File: src/rtl/rti_scheduler.sv
// JTAG USER-chain Run-Test/Idle cycle scheduler: a host-programmed counter of
// TCK cycles spent in Run-Test/Idle that strobes fire once or periodically.
module rti_scheduler #(
  parameter int DR_WIDTH    = 32,
  parameter int COUNT_WIDTH = 24
) (
  input  logic tck,
  input  logic test_logic_reset,
  input  logic tdi,
  output logic tdo,
  input  logic run_test_idle,
  input  logic ir_is_user,
  input  logic capture_dr,
  input  logic shift_dr,
  input  logic update_dr,
  output logic fire,
  output logic armed,
  output logic done
);

  localparam logic [1:0] ST_IDLE   = 2'b00;
  localparam logic [1:0] ST_ONCE   = 2'b01;
  localparam logic [1:0] ST_REPEAT = 2'b10;
  localparam logic [1:0] ST_DONE   = 2'b11;

  localparam logic [1:0] OP_NOP    = 2'b00;
  localparam logic [1:0] OP_ONCE   = 2'b01;
  localparam logic [1:0] OP_REPEAT = 2'b10;
  localparam logic [1:0] OP_DISARM = 2'b11;

  localparam logic [5:0] TOTAL_MAX = 6'd63;

  logic [DR_WIDTH-1:0]    sr_q, sr_d;
  logic [1:0]             state_q, state_d;
  logic [COUNT_WIDTH-1:0] target_q, target_d;
  logic [COUNT_WIDTH-1:0] elapsed_q, elapsed_d;
  logic [5:0]             fire_total_q, fire_total_d;
  logic                   fire_q, fire_d;

  logic [DR_WIDTH-1:0]    status_w;
  logic [1:0]             opcode_w;
  logic [COUNT_WIDTH-1:0] operand_w;
  logic [COUNT_WIDTH-1:0] elapsed_inc_w;
  logic                   cmd_valid_w;
  logic                   counting_w;

  assign armed = (state_q == ST_ONCE) || (state_q == ST_REPEAT);
  assign done  = (state_q == ST_DONE);
  assign fire  = fire_q;
  assign tdo   = sr_q[0];

  assign opcode_w      = sr_q[31:30];
  assign operand_w     = sr_q[COUNT_WIDTH-1:0];
  assign elapsed_inc_w = elapsed_q + COUNT_WIDTH'(1);
  assign cmd_valid_w   = ir_is_user && update_dr;
  assign counting_w    = armed && run_test_idle;

  always_comb begin
    status_w                   = '0;
    status_w[COUNT_WIDTH-1:0]  = elapsed_q;
    status_w[29:24]            = fire_total_q;
    status_w[31:30]            = state_q;
  end

  // NOTE: every next-state signal takes its default first, so no path leaves one unassigned (no latches).
  always_comb begin
    sr_d         = sr_q;
    state_d      = state_q;
    target_d     = target_q;
    elapsed_d    = elapsed_q;
    fire_total_d = fire_total_q;
    fire_d       = 1'b0;

    if (ir_is_user && capture_dr) begin
      sr_d = status_w;
    end else if (ir_is_user && shift_dr) begin
      sr_d = {tdi, sr_q[DR_WIDTH-1:1]};
    end

    // An update command takes priority; a coinciding count step is dropped.
    if (cmd_valid_w) begin
      case (opcode_w)
        OP_ONCE, OP_REPEAT: begin
          target_d  = (operand_w == '0) ? COUNT_WIDTH'(1) : operand_w;
          elapsed_d = '0;
          state_d   = (opcode_w == OP_ONCE) ? ST_ONCE : ST_REPEAT;
        end
        OP_DISARM: begin
          state_d      = ST_IDLE;
          elapsed_d    = '0;
          fire_total_d = '0;
        end
        OP_NOP:  ;
        default: ;
      endcase
    end else if (counting_w) begin
      if (elapsed_inc_w == target_q) begin
        fire_d       = 1'b1;
        fire_total_d = (fire_total_q == TOTAL_MAX) ? TOTAL_MAX : fire_total_q + 6'd1;
        if (state_q == ST_ONCE) begin
          state_d   = ST_DONE;
          elapsed_d = elapsed_inc_w;
        end else begin
          elapsed_d = '0;
        end
      end else begin
        elapsed_d = elapsed_inc_w;
      end
    end
  end

  // NOTE: sequential state uses non-blocking assignments only.
  always_ff @(posedge tck or posedge test_logic_reset) begin
    if (test_logic_reset) begin
      sr_q         <= '0;
      state_q      <= ST_IDLE;
      target_q     <= '0;
      elapsed_q    <= '0;
      fire_total_q <= '0;
      fire_q       <= 1'b0;
    end else begin
      sr_q         <= sr_d;
      state_q      <= state_d;
      target_q     <= target_d;
      elapsed_q    <= elapsed_d;
      fire_total_q <= fire_total_d;
      fire_q       <= fire_d;
    end
  end

endmodule

File: config.mk
export PLATFORM = ihp-sg13g2
export DESIGN_NAME = rti_scheduler
export DESIGN_NICKNAME = d
export VERILOG_FILES = /design/src/rtl/rti_scheduler.sv
export SDC_FILE = /design/constraint.sdc
export NUM_CORES = 1
export LEC_CHECK = 0
export BUFFER_PORTS_ARGS = -buffer_cell sg13g2_buf_2
export CAP_MARGIN = 10
export CORE_MARGIN = 20
export CORE_UTILIZATION = 52
export DETAILED_ROUTE_END_ITERATION = 16
export GPL_ROUTABILITY_DRIVEN = 0
export PLACE_DENSITY = 0.7
export SETUP_SLACK_MARGIN = 0.02
export SLEW_MARGIN = 25
export SYNTH_ARGS = -nofsm -noshare
export SYNTH_HDL_FRONTEND = slang
export SYNTH_SLANG_ARGS = --single-unit
File: constraint.sdc
create_clock -name tck -period 4.9 [get_ports tck]
set_input_delay 0.98 -clock tck [delete_from_list [all_inputs] [get_ports tck]]
set_output_delay 0.98 -clock tck [all_outputs]
set_load 0.01 [all_outputs]
==> results_dict.tcl, run 1 <==
set metrics [dict create \
    gr-total-overflow 0 \
    antenna_found_initial 0 \
    drive_above_1_share_pct 4.97 \
    fin_nets 727 \
    area_delta_synth_final_pct 6.05 \
    final_cell_mix "dfrbpq_1 (89), inv_1 (87), a22oi_1 (84)" \
    root_buffer "buf_8" \
    slew_viol_final 0 \
    drt-total-wl_mm 20.3 \
    core_sq_um 19300 \
    cts_buffer_depth 2 \
    max_freq_mhz 371 \
    period_share_pct 55.0 \
    rows 36 \
    insertion_delay_ns 0.30 \
    ys.flop_type "dfrbpq_1" \
    drv_fanout 1 \
    cp_max_fo 8 \
    drt-pass1-iter-count 4 \
    portBuffers 11 \
    maxCapViolations 0 \
    syn_inst 691 \
    synth_nets 699 \
    hold_depth 2 \
    multi_input_area_sq_um 4910 \
    wl_per_cell_um 28.0 \
    grt_first_pass_wirelength_mm 32.6 \
    h-tree-depth 4 \
    num_io_pins 12 \
    track_usage_pct 8.39 \
    ys_warn_count 1 \
    yosysUniqueCellTypes 32 \
    slew_headroom_pct 80.9 \
    r2r_cells 12 \
    drc 0 \
    cts_tree "done" \
    dp_hpwl_mm 15.4 \
    crit_required_ns 5.08 \
    top_usage_layer "Metal2" \
    metal3_usage_pct 13.2 \
    initialDrtViolationCount 360 \
    status "complete, but fails checks" \
    ir_drop_mv 5.88 \
    ys_ff_latch 89 \
    ant_nets 0 \
    p_per_area_nw_per_um2 228 \
    rsz0062_at_grt "false" \
    worst_pin_slew_ns 0.479 \
    setup_violations 0 \
    n_fill_cell 1022 \
    path_clk_slew_ns 0.03 \
    cts_setup_buffers 0 \
    cp-start-kind "flop" \
    arrival_ns 2.88 \
    hp-class "flop to flop" \
    power.total_w 0.00254 \
    path_class "flop to flop" \
    skew_ns 0.00357 \
    power_leakage_nw 572 \
    gr-usage-metal2_pct 21.1 \
    die_x_um 182 \
    vias 5173 \
    numCtsBuffers 17 \
    taps 0 \
    violations "max-fanout violations" \
    hold_viol_final 0 \
    period_minus_slack_ns 2.69 \
    seq_area_sq_um 4360 \
    cts.hold.buffers_added 0 \
    ys_seq_area_share_pct 41.5 \
    ctsResizeCount 0 \
    fin_tns_setup_ns 0 \
    final_common_cell "dfrbpq_1" \
    end_kind "flop" \
    use_metal4_pct 0.135 \
    dieArea_sq_um 33200 \
    clock-sinks 89 \
    syn_area_per_cell_sq_um 15.2 \
    grt_max_degree 17 \
    initial_core_util_pct 54.5 \
    grt_pass1_vias 4971 \
    avgViaCountPerCell 7.15 \
    syn_area_sq_um 10500 \
    die-height_um 182 \
    n_antenna_cell 0 \
]
==> synthesized netlist by cell type, drive strengths merged, types with 19 or more instances <==
cell	n	share of area (%)
dfrbpq	89	42
a22oi	84	8.7
inv	80	4.1
buf	77	7.6
nand3	37	3.2
nor4	34	4.0
o21ai	31	2.7
mux2	29	5.0
nand2	25	1.8
a21o	23	2.8
and2	23	2.0
nor2b	19	1.6
nor3	19	1.7
==> critical path, stage by stage (launching register included) <==
cell and delay, ns:
dfrbpq_1 0.21, buf_1 0.16, nand4_1 0.43, buf_1 0.25
nor4_2 0.24, mux2_1 0.22, o21ai_1 0.06, nor2b_1 0.13
and4_1 0.29, buf_1 0.20, buf_1 0.18, o21ai_1 0.10
a21o_1 0.11
==> cell families after synthesis <==
| group | after synthesis | synth area share (%) |
|---|---|---|
| flip-flops | 89 | 41.5 |
| AND/OR/NAND/NOR | 228 | 21.6 |
| AO/OA/AOI/OAI | 163 | 16.7 |
| multiplexers | 29 | 5.01 |
| buffers and inverters | 157 | 11.7 |
| XOR/XNOR | 25 | 3.46 |
==> power breakdown <==
part / internal (W) / switching [W]
logic: 0.000237 / 0.000328
registers: 0.00116 / 0.0000937
clock network: 0.000493 / 0.000230
==> final cells by class <==
cell class	instances	share of cell area (%)
Inverter	80	3.91
Sequential cell	89	39.1
Clock inverter	7	0.342
Clock buffer	17	6.73
Multi-Input combinational cell	445	44.1
Timing Repair Buffer	86	5.78
==> final timing paths <==
| kind | endpoint | from | slack, ns |
|---|---|---|---|
| worst max-delay path | elapsed_q[15] | elapsed_q[1] | 2.21 |
| worst min-delay path | sr_q[28] | sr_q[28] | 0.31 |
| worst max register to register | elapsed_q[15] | elapsed_q[1] | 2.21 |
| worst min register to register | sr_q[28] | sr_q[28] | 0.31 |
| max in group asynchronous | target_q[11] | test_logic_reset | 2.97 |
| min in group asynchronous | elapsed_q[23] | test_logic_reset | 1.03 |
==> flip-flops by register name (all words and copies together) (netlist names) <==
signal / cells
elapsed_q: 24
target_q: 24
fire: 1
state_q: 2
fire_total_q: 6
sr_q: 32
==> through the flow <==
| stage | utilization (%) | cell area [sq um] | setup WS, ns | hold slack [ns] | std cells |
|---|---|---|---|---|---|
| after floorplan | - | 10500 | 2.17 | 0.277 | 691 |
| after global placement | 53.7 | 10400 | 2.36 | 0.301 | 700 |
| after detailed placement | 53.7 | 10400 | 2.26 | 0.307 | 700 |
| after CTS | 57.8 | 11100 | 2.24 | 0.316 | 724 |
| after global routing | 57.8 | 11100 | 2.07 | 0.329 | 724 |
| final | 57.8 | 11100 | 2.21 | 0.313 | 724 |
==> layer usage <==
metal	wire, um	share of wire [%]
Metal5	27	0.13
Metal4	1210	6.0
Metal3	9130	45
Metal2	9900	49
(Power assumes the default switching activity.)
==> run 2: changes to the inputs <==
- ABC_AREA: default -> 1
- clock period: 4.9 -> 2.8 ns (I/O delays scaled with it)
==> results_dict.tcl, run 2 <==
set metrics [dict create \
    status "complete, but fails checks" \
    violations "max-fanout violations" \
    fin_tns_setup_ns 0 \
    skew_ns 0.00541 \
    dpl_cell_area_sq_um 9240 \
    dp_hpwl_mm 12.4 \
    numCtsBuffers 17 \
    slew_viol_final 0 \
    portBuffers 11 \
    ys_seq_area_share_pct 48.4 \
    fin_area_sq_um 9890 \
    final_cell_mix "nand2_1 (144), inv_1 (88), dfrbpq_1 (87)" \
    cts_tree "done" \
    die_x_um 172 \
    track_usage_pct 7.71 \
    period_share_pct 91.5 \
    ys.flop_type "dfrbpq_1" \
    worst_pin_slew_ns 0.283 \
    end_kind "flop" \
    yosysUniqueCellTypes 27 \
    path_clk_slew_ns 0.04 \
    drc 0 \
    grt_max_degree 17 \
    hold_viol_final 0 \
    yosysTopAreaCell "dfrbpq_1" \
    multi_input_area_sq_um 3970 \
    path_class "flop to flop" \
    ys_ff_latch 89 \
    core_sq_um 16800 \
    rows 34 \
    r2r_end "fire" \
    drive_above_1_share_pct 7.60 \
    drt-total-wl_mm 16.4 \
    final_common_cell "nand2_1" \
    holdPathEnd "elapsed_q[7]" \
    ir_drop_mv 7.29 \
    ant_nets 0 \
    initialDrtViolationCount 308 \
    hold_depth 2 \
    ys_top_cells_by_area "dfrbpq_1 (48%), nand2_1 (12%), o21ai_1 (7.4%)" \
    holdWs_ns 0.288 \
    drv_fanout 1 \
    antenna_found_initial 0 \
    num_io_pins 12 \
    rrSetupSlack_ns 0.24 \
    hold_start "elapsed_q[7]" \
    area_delta_synth_final_pct 9.70 \
    synth_nets 649 \
    taps 0 \
    fin_nets 727 \
    post-place-ws_ns 0.105 \
    die-height_um 172 \
    syn_inst 641 \
    regMostFlops "sr_q" \
    period_minus_slack_ns 2.56 \
    n_antenna_cell 0 \
    root_buffer "buf_4" \
    crit_required_ns 3.02 \
    avgViaCountPerCell 6.26 \
    vias 4529 \
    dieArea_sq_um 29500 \
    hp-class "flop to flop" \
    cts.hold.buffers_added 0 \
    largest_register_ffs 32 \
    yosys-top-cells-count "nand2_1 (147), dfrbpq_1 (89), inv_1 (82), o21ai_1 (74), nand3_1 (53)" \
    max_freq_mhz 390 \
    slew_headroom_pct 88.7 \
    drt-pass1-iter-count 5 \
    syn_area_per_cell_sq_um 14.1 \
    arrival_ns 2.78 \
    r2r-start "elapsed_q[2]" \
    power_leakage_nw 479 \
    clock-sinks 89 \
    reg_top3 "sr_q: 32 flops, elapsed_q: 24 flops, target_q: 24 flops" \
    synthMostInstantiatedCell "nand2_1" \
    syn_area_sq_um 9010 \
    h-tree-depth 4 \
    initial_core_util_pct 53.5 \
    cts_buffer_depth 2 \
    grt_first_pass_wirelength_mm 26.3 \
    cp_max_fo 5 \
    seq_area_sq_um 4360 \
    maxCapViolations 0 \
    cp-start-kind "flop" \
    r2r_cells 17 \
    insertion_delay_ns 0.33 \
    setup_violations 0 \
    synth_top_area_share_pct 48.4 \
    wl_per_cell_um 22.7 \
    gr-total-overflow 0 \
    setup_slack_ns 0.238 \
    p_per_area_nw_per_um2 376 \
    ys_warn_count 1 \
    grt_pass1_vias 4416 \
    n_fill_cell 924 \
]
==> run 2: critical path: stages (launching register included) <==
cell and delay (ns):
dfrbpq_1 0.21, inv_1 0.08, nor3_2 0.11, nand3_1 0.15
nor3_2 0.17, nand4_1 0.20, buf_1 0.12, nand2_1 0.05
nand2_1 0.07, xnor2_1 0.16, nor3_1 0.16, nand3_1 0.16
or2_1 0.15, nor4_2 0.13, nand2_1 0.12, nor3_2 0.21
buf_1 0.12, and2_1 0.08
==> run 2: cell type report <==
type / instances / share of cell area (%)
inverter: 82 / 4.53
multi-input combinational: 441 / 40.1
timing repair buffer: 88 / 6.86
clock buffer: 17 / 3.96
sequential: 89 / 44.1
clock inverter: 7 / 0.385
==> run 2: stage by stage <==
stage               utilization [%]  total power [W]  std cells
finish                         58.7          0.00372        724
global route                   58.7          0.00389        724
CTS                            57.4          0.00371        701
detailed placement             54.8          0.00294        677
global placement               54.8          0.00292        677
floorplan                         -          0.00276        641
==> run 2: report_power, final <==
part           switching [W]  internal [W]  total, W
Combinational       0.000443      0.000284  0.000727
Sequential          0.000126       0.00210   0.00222
Clock               0.000329      0.000438  0.000767
==> run 2: logic make-up after synthesis <==
kind of cell    count (synthesis)  share of synthesized area, %
xor+xnor                       22                          3.54
flops                          89                          48.4
buf+inv                       111                          7.93
simple gates                  298                          27.2
compound gates                121                          12.9
==> run 2: what timing repair did <==
item / CTS / global route
setup endpoints to repair: 0 / 30
resized for setup: 0 / 13
setup buffers: 0 / 23
==> run 2: worst max-delay path by stage <==
stage / from / end / slack, ns / cells past startpoint
floorplan: elapsed_q[0] / elapsed_q[15] / 0.48 / 19
global placement: elapsed_q[0] / elapsed_q[0] / 0.28 / 17
detailed placement: elapsed_q[0] / elapsed_q[1] / 0.11 / 18
CTS: elapsed_q[0] / elapsed_q[1] / 0.08 / 18
global route: elapsed_q[2] / fire_total_q[2] / -0.02 / 17
finish: elapsed_q[2] / fire / 0.24 / 17
==> run 2: per-layer routing <==
layer	GRT usage, %	share of wire (%)	routed length, um
Metal3	12.6	45	7380
Metal2	18.9	52	8550
Metal5	0	0.049	8
Metal4	0	2.9	484
==> run 3: changes to the inputs <==
- CELL_PAD_IN_SITES_DETAIL_PLACEMENT: default -> 1
- CELL_PAD_IN_SITES_GLOBAL_PLACEMENT: default -> 1
- CORE_UTILIZATION: 52 -> 49
- PLACE_DENSITY: 0.7 -> default
- PLACE_DENSITY_LB_ADDON: default -> 0.1
==> results_dict.tcl, run 3 (same netlist as run 2, synthesis figures left out) <==
set metrics [dict create \
    rrSetupSlack_ns 0.12 \
    p_per_area_nw_per_um2 379 \
    die_x_um 176 \
    cts.hold.buffers_added 0 \
    h-tree-depth 4 \
    crit_required_ns 3.02 \
    route.metal4.wl_um 607 \
    path_clk_slew_ns 0.04 \
    routed-wl-metal3_mm 8.16 \
    initial_core_util_pct 50.3 \
    die-height_um 176 \
    rows 35 \
    final_cell_mix "nand2_1 (142), inv_1 (86), dfrbpq_1 (86)" \
    max_freq_mhz 373 \
    numCtsBuffers 17 \
    clock-sinks 89 \
    drive_above_1_share_pct 8.98 \
    crit_path_start "elapsed_q[1]" \
    period_minus_slack_ns 2.68 \
    insertion_delay_ns 0.34 \
    dieArea_sq_um 30800 \
    period_share_pct 95.9 \
    track_usage_pct 8.32 \
    ir_drop_mv 4.12 \
    hold_depth 2 \
    taps 0 \
    antenna_found_initial 0 \
    drv_fanout 1 \
    holdPathEnd "sr_q[25]" \
    power_leakage_nw 469 \
    regMostFlops "sr_q" \
    final_common_cell "nand2_1" \
    core_sq_um 17900 \
    maxCapViolations 0 \
    skew_ns 0.00648 \
    status "complete, but fails checks" \
    cts_buffer_depth 2 \
    ant_nets 0 \
    grt_first_pass_wirelength_mm 29.5 \
    post-place-ws_ns 0.0876 \
    n_fill_cell 1267 \
    arrival_ns 2.91 \
    grt_max_degree 17 \
    avgViaCountPerCell 6.22 \
    r2r-start "elapsed_q[1]" \
    vias 4506 \
    setup_violations 0 \
    grt_pass1_vias 4589 \
    r2r_end "fire_total_q[5]" \
    area_delta_synth_final_pct 10.2 \
    cts_tree "done" \
    slew_headroom_pct 88.4 \
    power.total_w 0.00377 \
    end_kind "flop" \
    path_class "flop to flop" \
    r2r_cells 19 \
    slew_viol_final 0 \
    largest_register_ffs 32 \
    drt-pass1-iter-count 5 \
    cp_max_fo 7 \
    num_io_pins 12 \
    dp_hpwl_mm 14.3 \
    worst_pin_slew_ns 0.291 \
    fin_tns_setup_ns 0 \
    drt-total-wl_mm 19.0 \
    drc 0 \
    cp-start-kind "flop" \
    n_antenna_cell 0 \
    hold_start "sr_q[25]" \
    violations "max-fanout violations" \
    rsz0062_at_grt "true" \
    initialDrtViolationCount 244 \
    portBuffers 11 \
    setup_slack_ns 0.116 \
    wl_per_cell_um 26.2 \
    gr-total-overflow 0 \
    reg_top3 "sr_q: 32 flops, elapsed_q: 24 flops, target_q: 24 flops" \
    wl_metal2_mm 10.2 \
    hp-class "flop to flop" \
    fin_nets 727 \
    hold_viol_final 0 \
    root_buffer "buf_4" \
]
[run 3: report_power, final]
group / switching (W) / internal, W
clock: 0.000340 / 0.000439
combinational: 0.000467 / 0.000286
sequential: 0.000133 / 0.00210
total: 0.000940 / 0.00282
[run 3: stage by stage]
stage	instance area, sq um	std cells	hold WS, ns	util (%)
4_1_cts	9660	699	0.298	53.9
3_3_place_gp	9230	675	0.278	51.5
2_1_floorplan	9010	641	0.266	-
3_5_place_dp	9230	675	0.288	51.5
6_report	9930	724	0.298	55.5
5_1_grt	9930	724	0.307	55.5
[run 3: layout make-up]
class / count / area [sq um] / area share (%)
Clock buffer: 17 / 392 / 3.95
Clock inverter: 7 / 38.1 / 0.384
Inverter: 82 / 452 / 4.55
Multi-Input combinational cell: 441 / 3970 / 39.9
Sequential cell: 89 / 4370 / 44.0
Timing Repair Buffer: 88 / 717 / 7.22
[run 3: what timing repair did]
item                                    CTS  global route
setup buffers                             0            25
endpoints found under the setup margin    0            33
resized for setup                         0            18
hold endpoints to repair                  0             0
[run 3: worst max-delay path: stages, from the launching register on]
cell and delay, ns:
dfrbpq_2 0.21, nand2_2 0.07, nor3_2 0.13, nand3_1 0.15, nor3_2 0.17, nand4_1 0.20
nor3_2 0.13, nand3_1 0.18, nor3_2 0.15, buf_2 0.14, nand3_1 0.16, buf_1 0.13
nand3b_1 0.09, nand3_1 0.11, nor2_1 0.08, nand4_1 0.18, buf_2 0.17, nand2_2 0.04
nand2_1 0.05, nand2_1 0.04
[run 3: worst max-delay path by stage]
stage / slack, ns / end / cells after the start
after CTS: 0.06 / fire_total_q[4] / 18
after global routing: -0.12 / fire_total_q[5] / 19
after detailed placement: 0.09 / elapsed_q[7] / 17
after floorplan: 0.48 / elapsed_q[15] / 19
final: 0.12 / fire_total_q[5] / 19
after global placement: 0.23 / fire_total_q[4] / 19
[run 3: layer usage]
layer / vias to the layer above / part of all wire, % / GRT usage [%]
Metal1: 2335 / - / -
Metal2: 2066 / 54 / 20.9
Metal3: 105 / 43 / 13.3
Metal4: 0 / 3.2 / 0
Metal5: - / 0 / 0
